File: src/rtl/aes_top_pack.sv
// Shared transmit-stream constants and arbiter state type.
// Imported by the stream arbiter and its round-robin picker.
package aes_top_pack;

  localparam int AES_ST_DATA_WIDTH  = 32;
  localparam int AES_ST_EMPTY_WIDTH = 2;

  typedef enum logic {
    ARB_IDLE,
    ARB_XFER
  } arb_state_e;

endpackage

File: src/rtl/aes_rr_pick.sv
// Combinational round-robin picker: first set request
// scanning upward from last_grant+1, wrapping at NUM_PORTS.
module aes_rr_pick
  import aes_top_pack::*;
#(
  parameter int NUM_PORTS = 2,
  parameter int IDX_W     = $clog2(NUM_PORTS)
) (
  input  logic [NUM_PORTS-1:0] req,
  input  logic [IDX_W-1:0]     last_grant,
  output logic                 pick_valid,
  output logic [IDX_W-1:0]     pick_idx
);

  always_comb begin
    int j;
    logic [IDX_W-1:0] jj;
    pick_valid = 1'b0;
    pick_idx   = '0;
    j          = 0;
    jj         = '0;
    for (int k = 1; k <= NUM_PORTS; k++) begin
      j = int'(last_grant) + k;
      if (j >= NUM_PORTS) j = j - NUM_PORTS;
      jj = IDX_W'(j);
      if (!pick_valid && req[jj]) begin
        pick_valid = 1'b1;
        pick_idx   = jj;
      end
    end
  end

endmodule

File: src/rtl/aes_tx_stream_arbiter.sv
// Packet-level round-robin arbiter onto one registered Avalon-ST stream.
// Define AES_TX_ARB_STATS_EN to add per-port packet counters (pkt_count).
module aes_tx_stream_arbiter
  import aes_top_pack::*;
#(
  parameter int NUM_PORTS   = 2,
  parameter int DATA_WIDTH  = AES_ST_DATA_WIDTH,
  parameter int EMPTY_WIDTH = AES_ST_EMPTY_WIDTH
) (
  input  logic                             clk,
  input  logic                             rst,
  input  logic [NUM_PORTS*DATA_WIDTH-1:0]  in_data,
  input  logic [NUM_PORTS-1:0]             in_valid,
  input  logic [NUM_PORTS-1:0]             in_sop,
  input  logic [NUM_PORTS-1:0]             in_eop,
  input  logic [NUM_PORTS*EMPTY_WIDTH-1:0] in_empty,
  output logic [NUM_PORTS-1:0]             in_ready,
  input  logic [NUM_PORTS-1:0]             cfg_port_en,
  output logic [DATA_WIDTH-1:0]            out_data,
  output logic                             out_valid,
  output logic                             out_sop,
  output logic                             out_eop,
  output logic [EMPTY_WIDTH-1:0]           out_empty,
  input  logic                             out_ready,
  output logic                             grant_valid,
  output logic [$clog2(NUM_PORTS)-1:0]     grant_idx,
  output logic                             orphan_err
`ifdef AES_TX_ARB_STATS_EN
  ,
  output logic [NUM_PORTS*32-1:0]          pkt_count
`endif
);

  localparam int IDX_W = $clog2(NUM_PORTS);

  arb_state_e             state;
  logic [IDX_W-1:0]       last_grant;
  logic [NUM_PORTS-1:0]   req;
  logic [NUM_PORTS-1:0]   orphan;
  logic                   pick_valid;
  logic [IDX_W-1:0]       pick_idx;
  logic                   take;

  logic [DATA_WIDTH-1:0]  data_a  [NUM_PORTS];
  logic [EMPTY_WIDTH-1:0] empty_a [NUM_PORTS];
  logic [DATA_WIDTH-1:0]  g_data;
  logic [EMPTY_WIDTH-1:0] g_empty;
  logic                   g_valid;
  logic                   g_sop;
  logic                   g_eop;

  for (genvar i = 0; i < NUM_PORTS; i++) begin : g_split
    assign data_a[i]  = in_data[i*DATA_WIDTH +: DATA_WIDTH];
    assign empty_a[i] = in_empty[i*EMPTY_WIDTH +: EMPTY_WIDTH];
  end

  assign g_data  = data_a[grant_idx];
  assign g_empty = empty_a[grant_idx];
  assign g_valid = in_valid[grant_idx];
  assign g_sop   = in_sop[grant_idx];
  assign g_eop   = in_eop[grant_idx];

  assign req    = in_valid & in_sop & cfg_port_en;
  assign orphan = in_valid & ~in_sop & cfg_port_en;

  aes_rr_pick #(
    .NUM_PORTS (NUM_PORTS),
    .IDX_W     (IDX_W)
  ) u_pick (
    .req        (req),
    .last_grant (last_grant),
    .pick_valid (pick_valid),
    .pick_idx   (pick_idx)
  );

  // In IDLE only orphan beats are drained; the granted
  // source sees ready only while the output slot frees up.
  always_comb begin
    in_ready = '0;
    if (!rst) begin
      unique case (state)
        ARB_IDLE: in_ready = orphan;
        ARB_XFER: in_ready[grant_idx] = out_ready | ~out_valid;
      endcase
    end
  end

  assign take = (state == ARB_XFER) && g_valid && in_ready[grant_idx];

  always_ff @(posedge clk) begin
    if (rst) begin
      state       <= ARB_IDLE;
      last_grant  <= IDX_W'(NUM_PORTS - 1);
      grant_idx   <= '0;
      grant_valid <= 1'b0;
      orphan_err  <= 1'b0;
      out_valid   <= 1'b0;
      out_sop     <= 1'b0;
      out_eop     <= 1'b0;
      out_data    <= '0;
      out_empty   <= '0;
    end else begin
      unique case (state)
        ARB_IDLE: begin
          if (|orphan) orphan_err <= 1'b1;
          if (pick_valid) begin
            grant_idx   <= pick_idx;
            grant_valid <= 1'b1;
            state       <= ARB_XFER;
          end
        end
        ARB_XFER: begin
          if (take && g_eop) begin
            last_grant  <= grant_idx;
            grant_valid <= 1'b0;
            state       <= ARB_IDLE;
          end
        end
      endcase

      if (take) begin
        out_valid <= 1'b1;
        out_data  <= g_data;
        out_sop   <= g_sop;
        out_eop   <= g_eop;
        out_empty <= g_eop ? g_empty : '0;
      end else if (out_ready) begin
        out_valid <= 1'b0;
        out_sop   <= 1'b0;
        out_eop   <= 1'b0;
        out_data  <= '0;
        out_empty <= '0;
      end
    end
  end

`ifdef AES_TX_ARB_STATS_EN
  logic [31:0] cnt [NUM_PORTS];

  always_ff @(posedge clk) begin
    if (rst) begin
      for (int i = 0; i < NUM_PORTS; i++) cnt[i] <= '0;
    end else if (take && g_eop) begin
      cnt[grant_idx] <= cnt[grant_idx] + 32'd1;
    end
  end

  for (genvar i = 0; i < NUM_PORTS; i++) begin : g_cnt
    assign pkt_count[i*32 +: 32] = cnt[i];
  end
`endif

endmodule
File: config.mk
export PLATFORM = asap7
export DESIGN_NAME = aes_tx_stream_arbiter
export DESIGN_NICKNAME = d
export VERILOG_FILES = /design/src/rtl/aes_top_pack.sv /design/src/rtl/aes_rr_pick.sv /design/src/rtl/aes_tx_stream_arbiter.sv
export SDC_FILE = /design/constraint.sdc
export NUM_CORES = 1
export LEC_CHECK = 0
export ABC_CLOCK_PERIOD_IN_PS = 250
export BUFFER_PORTS_ARGS = -buffer_cell BUFx2_ASAP7_75t_R
export CORE_MARGIN = 1
export CORE_UTILIZATION = 45
export CORNER = TC
export DETAILED_ROUTE_END_ITERATION = 6
export HOLD_SLACK_MARGIN = 5.0
export PLACE_DENSITY = 0.87
export SYNTH_ARGS = -nofsm -noshare
export SYNTH_HDL_FRONTEND = slang
export SYNTH_SLANG_ARGS = --single-unit
File: constraint.sdc
# times in ps, capacitances in fF
create_clock -name clk -period 250 [get_ports clk]
set_input_delay 25 -clock clk [delete_from_list [all_inputs] [get_ports clk]]
set_output_delay 25 -clock clk [all_outputs]
set_load 2 [all_outputs]
File: asap7_excerpts/config.mk
# Some lines of asap7/config.mk
# A value set with ?= is a default, which the design's own settings replace.
export DONT_USE_CELLS          = *x1p*_ASAP7* *xp*_ASAP7*
export DONT_USE_CELLS          += SDF* ICG*
export MIN_ROUTING_LAYER       ?= M2
export MIN_CLK_ROUTING_LAYER   ?= M4
export MAX_ROUTING_LAYER       ?= M7
File: asap7_excerpts/tech.lef
# Some lines of asap7/lef/asap7_tech_1x_201209.lef
LAYER M2
  TYPE ROUTING ;
  DIRECTION HORIZONTAL ;
  WIDTH 0.018 ;
  PITCH 0.045 0.036 ;
END M2
LAYER M3
  TYPE ROUTING ;
  DIRECTION VERTICAL ;
  PITCH 0.036 ;
  WIDTH 0.018 ;
END M3
LAYER M4
  TYPE ROUTING ;
  DIRECTION HORIZONTAL ;
  PITCH 0.048 ;
  WIDTH 0.024 ;
END M4
LAYER M5
  TYPE ROUTING ;
  DIRECTION VERTICAL ;
  PITCH 0.048 ;
  WIDTH 0.024 ;
END M5
LAYER M6
  TYPE ROUTING ;
  DIRECTION HORIZONTAL ;
  PITCH 0.064 ;
  WIDTH 0.032 ;
END M6
LAYER M7
  TYPE ROUTING ;
  DIRECTION VERTICAL ;
  PITCH 0.064 ;
  WIDTH 0.032 ;
  TYPE ROUTING ;
  DIRECTION VERTICAL ;
END M7
# Some lines of asap7/lef/asap7sc7p5t_28_R_1x_220121a.lef
SITE asap7sc7p5t
  CLASS CORE ;
  SIZE 0.054 BY 0.270 ;
END asap7sc7p5t
File: asap7_excerpts/setRC.tcl
# Some lines of asap7/setRC.tcl
# Resistance in kohm and capacitance in fF, per um of wire. Final timing uses extracted values instead.
set_layer_rc -layer M2 -resistance 4.62311E-02 -capacitance 1.84542E-01
set_layer_rc -layer M3 -resistance 3.63251E-02 -capacitance 1.53955E-01
set_layer_rc -layer M4 -resistance 2.03083E-02 -capacitance 1.89434E-01
set_layer_rc -layer M5 -resistance 1.93005E-02 -capacitance 1.71593E-01
set_layer_rc -layer M6 -resistance 1.18619E-02 -capacitance 1.76146E-01
set_layer_rc -layer M7 -resistance 1.25311E-02 -capacitance 1.47030E-01
set_wire_rc -signal -resistance 3.23151E-02 -capacitance 1.73323E-01
set_wire_rc -clock -resistance 5.13971E-02 -capacitance 1.44549E-01
File: asap7_excerpts/cells.lib
/* Parts of the Liberty data used for synthesis and timing (excerpt, values as in the source).
   Cells: for some kinds of gate, the type with the most instances after synthesis of the first run.
   It also covers part of the worst setup path after synthesis of the first run. Some of that path's
   arcs have their delay table, with only the index points near the path's slews and loads. Further
   tables are examples, with their first few index points only. Units and nominal conditions, the
   same in each file, are given once. Everything else is left out. */
/* asap7/lib/NLDM/asap7sc7p5t_AO_RVT_TT_nldm_211120.lib.gz */
library (asap7sc7p5t_AO_RVT_TT_nldm_211120) {
  delay_model : table_lookup;
  capacitive_load_unit (1,ff);
  leakage_power_unit : "1pW";
  time_unit : "1ps";
  voltage_unit : "1V";
  input_threshold_pct_fall : 50;
  input_threshold_pct_rise : 50;
  nom_temperature : 25;
  nom_voltage : 0.7;
  output_threshold_pct_fall : 50;
  output_threshold_pct_rise : 50;
  slew_lower_threshold_pct_fall : 10;
  slew_lower_threshold_pct_rise : 10;
  slew_upper_threshold_pct_fall : 90;
  slew_upper_threshold_pct_rise : 90;
  operating_conditions (PVT_0P7V_25C) {
    process : 1;
    temperature : 25;
    voltage : 0.7;
  }
  lu_table_template (delay_template_7x7_x1) {
    variable_1 : input_net_transition;
    variable_2 : total_output_net_capacitance;
  }
  power_lut_template (power_template_7x7_x1) {
    variable_1 : input_transition_time;
    variable_2 : total_output_net_capacitance;
  }
  cell (AOI21x1_ASAP7_75t_R) {
    area : 0.11664;
    leakage_power () {
      value : 126.959;
    }
    pin (Y) {
      direction : output;
      function : "(!A1 * !B) + (!A2 * !B)";
      timing () {
        related_pin : "A1";
        timing_sense : negative_unate;
        timing_type : combinational;
        cell_rise (delay_template_7x7_x1) {
          index_1 ("10, 20, 40");
          index_2 ("0.36, 0.72, 1.44");
          values ( \
            "9.4793, 11.0027, 13.9756", \
            "11.3523, 13.1862, 16.4899", \
            "14.0244, 16.2676, 20.1967" \
          );
        }
      }
      internal_power () {
        related_pin : "B";
        when : "(!A1 * !A2)";
        rise_power (power_template_7x7_x1) {
          index_1 ("5, 10, 20");
          index_2 ("0.36, 0.72, 1.44");
          values ( \
            "0.253657, 0.257604, 0.26242", \
            "0.247912, 0.252821, 0.257262", \
            "0.24765, 0.247589, 0.24913" \
          );
        }
      }
    }
    pin (A1) {
      direction : input;
      capacitance : 1.11252;
    }
    pin (A2) {
      direction : input;
      capacitance : 0.963289;
    }
    pin (B) {
      direction : input;
      capacitance : 1.13437;
    }
  }
}
/* asap7/lib/NLDM/asap7sc7p5t_INVBUF_RVT_TT_nldm_220122.lib.gz */
library (asap7sc7p5t_INVBUF_RVT_TT_nldm_211120) {
  cell (INVx1_ASAP7_75t_R) {
    area : 0.04374;
    leakage_power () {
      value : 51.1588;
    }
    pin (Y) {
      direction : output;
      function : "!A";
    }
    pin (A) {
      direction : input;
      capacitance : 0.619928;
    }
  }
}
/* asap7/lib/NLDM/asap7sc7p5t_OA_RVT_TT_nldm_211120.lib.gz */
library (asap7sc7p5t_OA_RVT_TT_nldm_211120) {
  lu_table_template (delay_template_7x7_x1) {
    variable_1 : input_net_transition;
    variable_2 : total_output_net_capacitance;
  }
  cell (OA21x2_ASAP7_75t_R) {
    area : 0.10206;
    pin (Y) {
      direction : output;
      function : "(A1 * B) + (A2 * B)";
      timing () {
        related_pin : "A2";
        timing_sense : positive_unate;
        timing_type : combinational;
        cell_fall (delay_template_7x7_x1) {
          index_1 ("5, 10");
          index_2 ("1.44, 2.88");
          values ( \
            "23.7496, 27.2029", \
            "25.1128, 28.5773" \
          );
        }
      }
    }
    pin (A1) {
      direction : input;
      capacitance : 0.554684;
    }
    pin (A2) {
      direction : input;
      capacitance : 0.584891;
    }
    pin (B) {
      direction : input;
      capacitance : 0.572654;
    }
  }
}
/* asap7/lib/NLDM/asap7sc7p5t_SEQ_RVT_TT_nldm_220123.lib */
library (asap7sc7p5t_SEQ_RVT_TT_nldm_220123) {
  lu_table_template (delay_template_7x7) {
    variable_1 : input_net_transition;
    variable_2 : total_output_net_capacitance;
  }
  power_lut_template (passive_power_template_7x1) {
    variable_1 : input_transition_time;
  }
  cell (DFFHQNx1_ASAP7_75t_R) {
    area : 0.2916;
    leakage_power () {
      value : 229.737;
    }
    pin (QN) {
      direction : output;
      function : "IQN";
      timing () {
        related_pin : "CLK";
        timing_sense : non_unate;
        timing_type : rising_edge;
        cell_fall (delay_template_7x7) {
          index_1 ("5, 10");
          index_2 ("0.72, 1.44");
          values ( \
            "45.3965, 50.6291", \
            "47.1353, 52.3665" \
          );
        }
      }
    }
    pin (CLK) {
      direction : input;
      capacitance : 0.474736;
      internal_power () {
        when : "(!D * !QN)";
        fall_power (passive_power_template_7x1) {
          index_1 ("5, 10, 20");
          values ( \
            "0.573837, 0.570405, 0.564506" \
          );
        }
      }
    }
    pin (D) {
      direction : input;
      capacitance : 0.558822;
    }
    ff (IQN,IQNN) {
      clocked_on : "CLK";
      next_state : "!D";
    }
  }
}
/* asap7/lib/NLDM/asap7sc7p5t_SIMPLE_RVT_TT_nldm_211120.lib.gz */
library (asap7sc7p5t_SIMPLE_RVT_TT_nldm_211120) {
  lu_table_template (delay_template_7x7_x1) {
    variable_1 : input_net_transition;
    variable_2 : total_output_net_capacitance;
  }
  cell (AND2x2_ASAP7_75t_R) {
    area : 0.08748;
    leakage_power () {
      value : 149.786;
    }
    pin (Y) {
      direction : output;
      function : "(A * B)";
    }
    pin (A) {
      direction : input;
      capacitance : 0.483326;
    }
    pin (B) {
      direction : input;
      capacitance : 0.526322;
    }
  }
  cell (NAND2x1_ASAP7_75t_R) {
    area : 0.08748;
    leakage_power () {
      value : 91.2355;
    }
    pin (Y) {
      direction : output;
      function : "(!A) + (!B)";
    }
    pin (A) {
      direction : input;
      capacitance : 0.990183;
    }
    pin (B) {
      direction : input;
      capacitance : 0.990331;
    }
  }
  cell (OR3x1_ASAP7_75t_R) {
    area : 0.08748;
    pin (Y) {
      direction : output;
      function : "(A) + (B) + (C)";
      timing () {
        related_pin : "C";
        timing_sense : positive_unate;
        timing_type : combinational;
        cell_fall (delay_template_7x7_x1) {
          index_1 ("10, 20");
          index_2 ("0.72, 1.44, 2.88");
          values ( \
            "29.074, 32.6708, 38.621", \
            "31.1625, 34.7543, 40.6799" \
          );
        }
      }
    }
    pin (A) {
      direction : input;
      capacitance : 0.591509;
    }
    pin (B) {
      direction : input;
      capacitance : 0.553062;
    }
    pin (C) {
      direction : input;
      capacitance : 0.553348;
    }
  }
}
The excerpt's cells in the synthesized netlist of the first run
instances and area
  cell type                      count  area of all instances (sq um)
  INVx1                          48     2.100
  DFFHQNx1                       42     12.247
  AOI21x1                        39     4.549
  AND2x2                         38     3.324
  NAND2x1                        37     3.237
  OR3x1                          37     3.237
  OA21x2                         6      0.612
  types not in the excerpt (14)  80     7.771
  all cells                      327    37.077

Cell delays on the worst setup path before layout of the first run
Ideal clock, no wire load.

launch
  path kind = register -> register
  launch clock arrival = 0.0 ps

arcs
  cell type  pins       transitions   input transition (ps)  fanout  load (fF)  arc delay (ps)
  DFFHQNx1   CLK to QN  rise to fall  0.0                    1       0.63       43.0
  BUFx5      A to Y     fall to fall  18.0                   8       6.44       30.4
  AND4x1     A to Y     fall to fall  15.9                   3       1.68       21.3
  OA21x2     A1 to Y    fall to fall  14.7                   1       0.58       24.2
  OA21x2     A2 to Y    fall to fall  8.5                    1       1.20       24.1
  BUFx6f     A to Y     fall to fall  10.6                   7       8.42       21.9
  BUFx6f     A to Y     fall to fall  14.2                   10      7.14       22.3
  OR3x1      C to Y     fall to fall  12.8                   1       1.11       31.6
  AOI21x1    A1 to Y    fall to rise  14.7                   1       0.56       11.3

at the end point
  arrival time = 230.3 ps
  data required time = 228.5 ps
  slack = -1.8 ps

==> reports/results.tsv, run 1 <==
stage	metric	value	unit
cts	CTS tree	built	
cts	Max Buffers Root-to-Sink	2	
grt	global route overflow	0	
logic_synthesis	register area share after synthesis	33.0	%
critical_path	critical path type	flop to flop	
grt	GR Layer Usage M3	17.8	%
logic_synthesis	Cell variety after synth	21	
sta	final setup vio count	39	
sta	Final Hold Fails	0	
cts	H-tree Lvls	2	
sta	Final WS setup	-18.3	ps
grt	GR peak layer	M2	
critical_path	slowest cell on the critical path	DFFHQNx1	
floorplanning	IO Count	121	
grt	vias in the first global route	3357	
logic_synthesis	#FFs+latches synth	42	
status	outcome	complete, but fails checks	
power_and_ir_drop	Lkg Pwr	53.5	nW
logic_synthesis	Synth async-reset ratio	0	%
critical_path	FF-to-FF setup slack	-18	ps
drt	final WL	901	µm
run	MaxCap Viol Count	0	
worst_hold_path	hold_sp	in_data[57]	
critical_path	Worst Path Arrival	308	ps
drt	drt wl/cell	1.65	µm
grt	routing usage on M4	3.81	%
placement	Buffers on Ports	120	
worst_hold_path	worst min path class	input pin to flop	
critical_path	CP Launch Type	flop	
drt	Iteration-0 DRC Markers	90	
logic_synthesis	Synth top cells by count	INVx1, DFFHQNx1, AOI21x1	
floorplanning	Die Ht	11.1	µm
drt	DRT antenna net count	0	
drt	routed vias	3308	
floorplanning	DIE WIDTH	11.1	µm
grt	largest net degree at the start of global routing	37	
logic_synthesis	count leader, synth	INVx1	
logic_synthesis	post-synth top area cell	DFFHQNx1	
cts	Clock transition at path regs	37	ps
critical_path	critical path's largest stage delay	69	ps
worst_hold_path	Worst Hold Path EP	out_data[25]$_SDFFE_PP0P_	
floorplanning	die footprint	123	µm²
logic_synthesis	ys flop type	DFFHQNx1	
logic_synthesis	post-synth top area share	33.0	%
status	failing checks	negative setup slack	
cells_and_area	Area Growth Syn to Fin	40.8	%
placement	Post-DP HPWL	656	µm
drt	DRC violations left	0	
sta	total negative slack	-557	ps
logic_synthesis	Mapped Area	37.1	µm²
critical_path	Bufs and invs on worst path	2	
floorplanning	Initial Utilization	46.1	%
cts	Num Clock Sinks	42	
cts	TritonCTS Buffers	5	
logic_synthesis	Syn Area/Cell	0.113	µm²
critical_path	worst path cell trace	NOR2x2 -> OR4x1 -> AOI21x1 -> OA21x2 -> BUFx6f -> BUFx12f -> NAND2x1 -> AOI21x1	
floorplanning	Core Rows	33	
grt	GR Util All Layers	9.04	%
sta	worst slew pin tran	96.5	ps
logic_synthesis	Post-Syn Nets	406	
critical_path	reg-to-reg startpoint	out_valid$_SDFFE_PP0P_	
critical_path	worst-path fanout max	6	
critical_path	CP most frequent cell	AOI21x1	
logic_synthesis	Post-Synthesis Cells	327	
critical_path	Crit. End Element	flop	
sta	worst clock skew	4.03	ps
drt	detail-routed via count per cell	6.06	
cts	Skew-Pair Late Insertion Delay	54	ps
cts	Root Buffer	BUFx2	
critical_path	RR Endpoint	out_data[16]$_SDFFE_PP0P_	
critical_path	Reg2Reg Depth	8	
sta	RSZ-0062 raised after global routing	true	
placement	GPL Wtd Cong	0.521	
worst_hold_path	Hold Path Stages	4	
critical_path	WP data required	289	ps
sta	max-slew violation count	0	
cells_and_area	Total Nets Final	558	
placement	pre-CTS setup slack	-1.77	ps
drt	drt pass-1 iters	3	
sta	Fmax achieved	3730	MHz
power_and_ir_drop	worst vdd ir	2.59	mV
logic_synthesis	Synthesis Warnings	1	
critical_path	CP delay by family, top	simple AND/OR/NAND/NOR gates	
sta	period utilization	107	%
sta	Slew headroom	69.8	%
logic_synthesis	top cells by area, synth	DFFHQNx1, AOI21x1, AND2x2, AO21x1, NAND2x1	
floorplanning	core area	80.4	µm²
sta	Final min period	268	ps
grt	grt M2 use	19.2	%
power_and_ir_drop	power per standard cell area	8250	nW/µm²
cells_and_area	ant diodes	0	
grt	first-pass GRT wire length	1.47	mm
cells_and_area	share of cells above drive strength 1	51.0	%
where the power goes:
| group | switching, mW | total [mW] | internal, mW |
|---|---|---|---|
| clock | 0.0636 | 0.112 | 0.0482 |
| sequential | 0.00174 | 0.204 | 0.202 |
| combinational | 0.0525 | 0.115 | 0.0629 |
| total | 0.118 | 0.431 | 0.313 |
state kept, by name, summed over array words and instances (netlist names):
register and cells:
out_empty 2, grant_idx 1, out_data 32, out_eop 1
last_grant 1, state 1, out_sop 1, grant_valid 1
out_valid 1, orphan_err 1
kinds of logic (layout without fill, tap and decap cells):
group / count (synthesis) / after routing / synth area share, %
simple gates: 122 / 122 / 29.3
compound gates: 89 / 89 / 25.0
flops: 42 / 42 / 33.0
buf+inv: 74 / 227 / 12.7
worst max-delay path by stage:
stage	startpoint	to	cells after the start
2_1_floorplan	out_valid$_SDFFE_PP0P_	out_data[6]$_SDFFE_PP0P_	8
3_3_place_gp	out_valid$_SDFFE_PP0P_	out_data[12]$_SDFFE_PP0P_	7
3_5_place_dp	out_valid$_SDFFE_PP0P_	out_data[2]$_SDFFE_PP0P_	7
4_1_cts	state$_SDFF_PP0_	in_ready[0]	6
5_1_grt	out_valid$_SDFFE_PP0P_	out_data[21]$_SDFFE_PP0P_	8
6_report	out_valid$_SDFFE_PP0P_	out_data[16]$_SDFFE_PP0P_	8
worst min-delay path, cell delays in order:
cell	delay, ps
BUFx2	15
AO21x1	19
NAND2x1	11
AOI21x1	9
metrics by stage:
stage                     utilization [%]  hold slack, ps  std cells  cell area [µm²]  power [mW]
final                                65.0            6.25        546             52.2       0.431
after global routing                 65.0            5.35        546             52.2       0.442
after CTS                            63.4            5.24        535             50.9       0.429
after detailed placement             58.3            65.3        504             46.8       0.313
after global placement               58.3            65.2        504             46.8       0.312
after floorplan                         -            51.7        327             37.1       0.282
metal layers:
layer / routed length (µm) / vias up
M7: 0 / -
M3: 415 / 225
M6: 0 / 0
M4: 104 / 68
M1: - / 1359
M2: 326 / 1656
M5: 54 / 0
cell usage in the layout (no fill, tap or decap), types with 6 or more instances in the layout:
cell type / instances
BUFx2: 143
NAND2x2: 14
OR3x1: 37
NAND2x1: 23
DFFHQNx1: 42
BUFx6f: 6
BUFx3: 22
AO21x1: 37
AND2x2: 38
AOI21x1: 39
INVx1: 47
OA21x2: 6
timing repair:
action	4_1_cts	5_1_grt
cloned	4	2
hold endpoints to repair	15	3
endpoints found under the setup margin	38	40
pin swaps	27	9
gates resized for setup	27	9
hold buffers	15	3
setup buffers	4	6
layout make-up:
| type | instances | area (µm²) |
|---|---|---|
| Clock buffer | 8 | 0.758 |
| Fill cell | 428 | 28.1 |
| Inverter | 48 | 2.11 |
| Multi-Input combinational cell | 211 | 21.0 |
| Sequential cell | 42 | 12.2 |
| Tap cell | 66 | 1.92 |
| Timing Repair Buffer | 171 | 14.2 |
No activity file was read; power rests on OpenSTA's default activity.
==> run 2: changes to the inputs <==
- ABC_AREA: not set -> 1
- GPL_TIMING_DRIVEN: not set -> 0
==> reports/results.tsv, run 2 <==
stage	metric	value	unit	change
cells_and_area	most flop-heavy register	out_data		
drt	final WL	877	µm	-2.7%
drt	Iteration-0 DRC Markers	64		-29%
logic_synthesis	Synth top cells by count	NAND2x1, AOI21x1, INVx1		
drt	M4 wire len	78	µm	-25%
drt	M3 WL post-DR	421	µm	+1.4%
placement	cell count after placement	514		+2.0%
cts	Clock transition at path regs	41	ps	+4 ps
sta	Final min period	262	ps	-6.03 ps
cells_and_area	share of cells above drive strength 1	49.3	%	-1.8 points
logic_synthesis	Cell variety after synth	19		-9.5%
cells_and_area	max reg flops	32		unchanged
logic_synthesis	Mapped Area	37.6	µm²	+1.5%
cts	TritonCTS Buffers	5		unchanged
cts	CTS tree	built		
grt	largest net degree at the start of global routing	14		-62%
floorplanning	Initial Utilization	46.6	%	+0.43 points
critical_path	FF-to-FF setup slack	-12	ps	+6 ps
cells_and_area	ant diodes	0		unchanged
sta	Final WS setup	-12.3	ps	+6.03 ps
cells_and_area	most frequent cells in the layout	BUFx2, NAND2x1, AOI21x1, INVx1		
logic_synthesis	top cells by area, synth	DFFHQNx1, NAND2x1, AOI21x1, AO21x1, AND2x2		
floorplanning	Die Ht	11.1	µm	+0.62%
critical_path	WP data required	291	ps	+2 ps
status	outcome	complete, but fails checks		
logic_synthesis	Synthesis Warnings	1		unchanged
sta	worst clock skew	6.68	ps	+2.65 ps
cts	Root Buffer	BUFx2		
power_and_ir_drop	power per standard cell area	8450	nW/µm²	+2.4%
run	MaxCap Viol Count	0		unchanged
sta	Slew headroom	79.5	%	+9.7 points
placement	pre-CTS setup slack	-54.1	ps	-52.3 ps
cts	H-tree Lvls	2		unchanged
critical_path	Stages on worst setup path	9		+1
critical_path	reg-to-reg startpoint	state$_SDFF_PP0_		
sta	final setup vio count	37		-5.1%
floorplanning	die footprint	124	µm²	+1.2%
drt	DRT antenna net count	0		unchanged
worst_hold_path	worst min path class	input pin to flop		
grt	global route overflow	0		unchanged
logic_synthesis	#FFs+latches synth	42		unchanged
critical_path	RR Endpoint	out_data[30]$_SDFFE_PP0P_		
grt	vias in the first global route	3171		-5.5%
drt	drt pass-1 iters	3		unchanged
cells_and_area	Cell Count, Final, Fillers Out	553		+1.3%
sta	period utilization	105	%	-2.4 points
logic_synthesis	register area share after synthesis	32.5	%	-0.50 points
drt	detail-routed via count per cell	5.74		-5.3%
power_and_ir_drop	Total Power	453	µW	+5.1%
drt	M2 WL	316	µm	-3.1%
critical_path	slowest cell on the critical path	DFFHQNx2		
critical_path	Crit. End Element	flop		
cells_and_area	fin area	53.6	µm²	+2.6%
floorplanning	core area	80.8	µm²	+0.60%
grt	first-pass GRT wire length	1.38	mm	-6.3%
status	failing checks	negative setup slack		
logic_synthesis	Post-Syn Nets	408		+0.49%
critical_path	crit path capture	out_data[30]$_SDFFE_PP0P_		
worst_hold_path	Hold Path Stages	4		unchanged
logic_synthesis	Post-Synthesis Cells	329		+0.61%
critical_path	worst-path fanout max	10		+4
drt	DRC violations left	0		unchanged
floorplanning	Core Rows	33		unchanged
placement	Post-DP HPWL	671	µm	+2.1%
cells_and_area	Total Nets Final	565		+1.3%
critical_path	Bufs and invs on worst path	3		+1
drt	routed vias	3174		-4.1%
cts	Num Clock Sinks	42		unchanged
logic_synthesis	post-synth top area share	32.5	%	-0.50 points
cts	Max Buffers Root-to-Sink	2		unchanged
logic_synthesis	post-synth top area cell	DFFHQNx1		
drt	drt wl/cell	1.59	µm	-3.9%
critical_path	Worst Path Arrival	304	ps	-4 ps
logic_synthesis	Syn Area/Cell	0.114	µm²	+0.92%
sta	Fmax achieved	3810	MHz	+2.3%
critical_path	worst path cell trace	INVx6 -> OAI21x1 -> NAND3x1 -> AOI21x1 -> AOI21x1 -> BUFx6f -> BUFx12f -> NAND2x1 -> AOI21x1		
sta	Final Hold Fails	0		unchanged
critical_path	CP most frequent cell	AOI21x1		
sta	total negative slack	-288	ps	+269 ps
critical_path	CP Launch Type	flop		
sta	worst slew pin tran	65.5	ps	-31.1 ps
power_and_ir_drop	worst vdd ir	3.79	mV	+47%
floorplanning	IO Count	121		unchanged
floorplanning	DIE WIDTH	11.1	µm	+0.62%
critical_path	critical path type	flop to flop		
worst_hold_path	hold_sp	in_data[45]		
critical_path	CP delay by family, top	flip-flops		
sta	max-slew violation count	0		unchanged
logic_synthesis	ys flop type	DFFHQNx1		
cells_and_area	Area Growth Syn to Fin	42.3	%	
logic_synthesis	Synth async-reset ratio	0	%	unchanged
cells_and_area	commonest non-fill, non-tap cell in the layout	BUFx2		
critical_path	critical path's largest stage delay	80	ps	+12 ps
critical_path	crit path from	state$_SDFF_PP0_		
placement	GPL Wtd Cong	0.530		+1.8%
critical_path	Reg2Reg Depth	9		+1
power_and_ir_drop	Lkg Pwr	52.3	nW	-2.3%
cells_and_area	Layout Utilization	66.3	%	+1.3 points
logic_synthesis	count leader, synth	NAND2x1		
cts	Skew-Pair Late Insertion Delay	56	ps	+3 ps
sta	Fin Hold WS	6.48	ps	+0.226 ps
sta	RSZ-0062 raised after global routing	true		
grt	GR Util All Layers	8.60	%	-0.44 points
placement	Buffers on Ports	119		-0.83%
cells_and_area	biggest regs	out_data: 32 flops, out_empty: 2 flops		
placement	placed cell area	48.7	µm²	+4.1%
-- run 2: worst reg2reg max path: cells and delay by family (launching register included) --
kind / cells / stage delay [ps]
buffers and inverters: 3 / 67
AOI/OAI and AO/OA: 4 / 65
and+or+nand+nor: 2 / 36
DFF: 1 / 80
-- run 2: what timing repair did --
item	in CTS	in global routing
gates resized for setup	25	4
pin swaps	8	6
setup buffers	9	3
setup endpoints to repair	41	40
hold buffers	3	15
gates cloned	1	0
endpoints found under the hold margin	3	15
-- run 2: routing by layer --
metal  share of wire [%]  vias to the layer above  track usage, %
M7                     0                        -               0
M6                     0                        0               0
M5                   6.8                        0            3.83
M4                   8.9                       78            3.20
M3                    48                      187            17.8
M2                    36                     1574            17.0
M1                     -                     1335               -
-- run 2: worst min-delay path by stage --
stage,end,slack [ps]
after floorplan,last_grant$_SDFFE_PP1P_,50
after global placement,orphan_err$_SDFFE_PP0P_,53
after detailed placement,orphan_err$_SDFFE_PP0P_,55
after CTS,out_data[0]$_SDFFE_PP0P_,5
after global routing,out_sop$_SDFFE_PP0P_,5
final,out_data[13]$_SDFFE_PP0P_,6
-- run 2: power by group --
group / internal (mW) / switching [mW] / total, mW
combinational: 0.0613 / 0.0544 / 0.116
sequential: 0.202 / 0.00184 / 0.203
clock: 0.0655 / 0.0681 / 0.134
total: 0.328 / 0.124 / 0.453
-- run 2: cell families (layout without fill, tap and decap cells) --
kind of cell	Yosys count	in the layout	share of synthesized area [%]
simple gates	124	124	30.8
buf+inv	68	226	10.5
flops	42	42	32.5
compound gates	95	95	26.2
-- run 2: area by class of cell --
cell class | count | area (µm²)
Buffer | 20 | 2.38
Clock buffer | 7 | 0.875
Clock inverter | 1 | 0.0729
Inverter | 48 | 2.19
Multi-Input combinational cell | 219 | 22.3
Fill cell | 459 | 27.3
Tap cell | 66 | 1.92
Timing Repair Buffer | 150 | 11.6
Sequential cell | 42 | 12.3
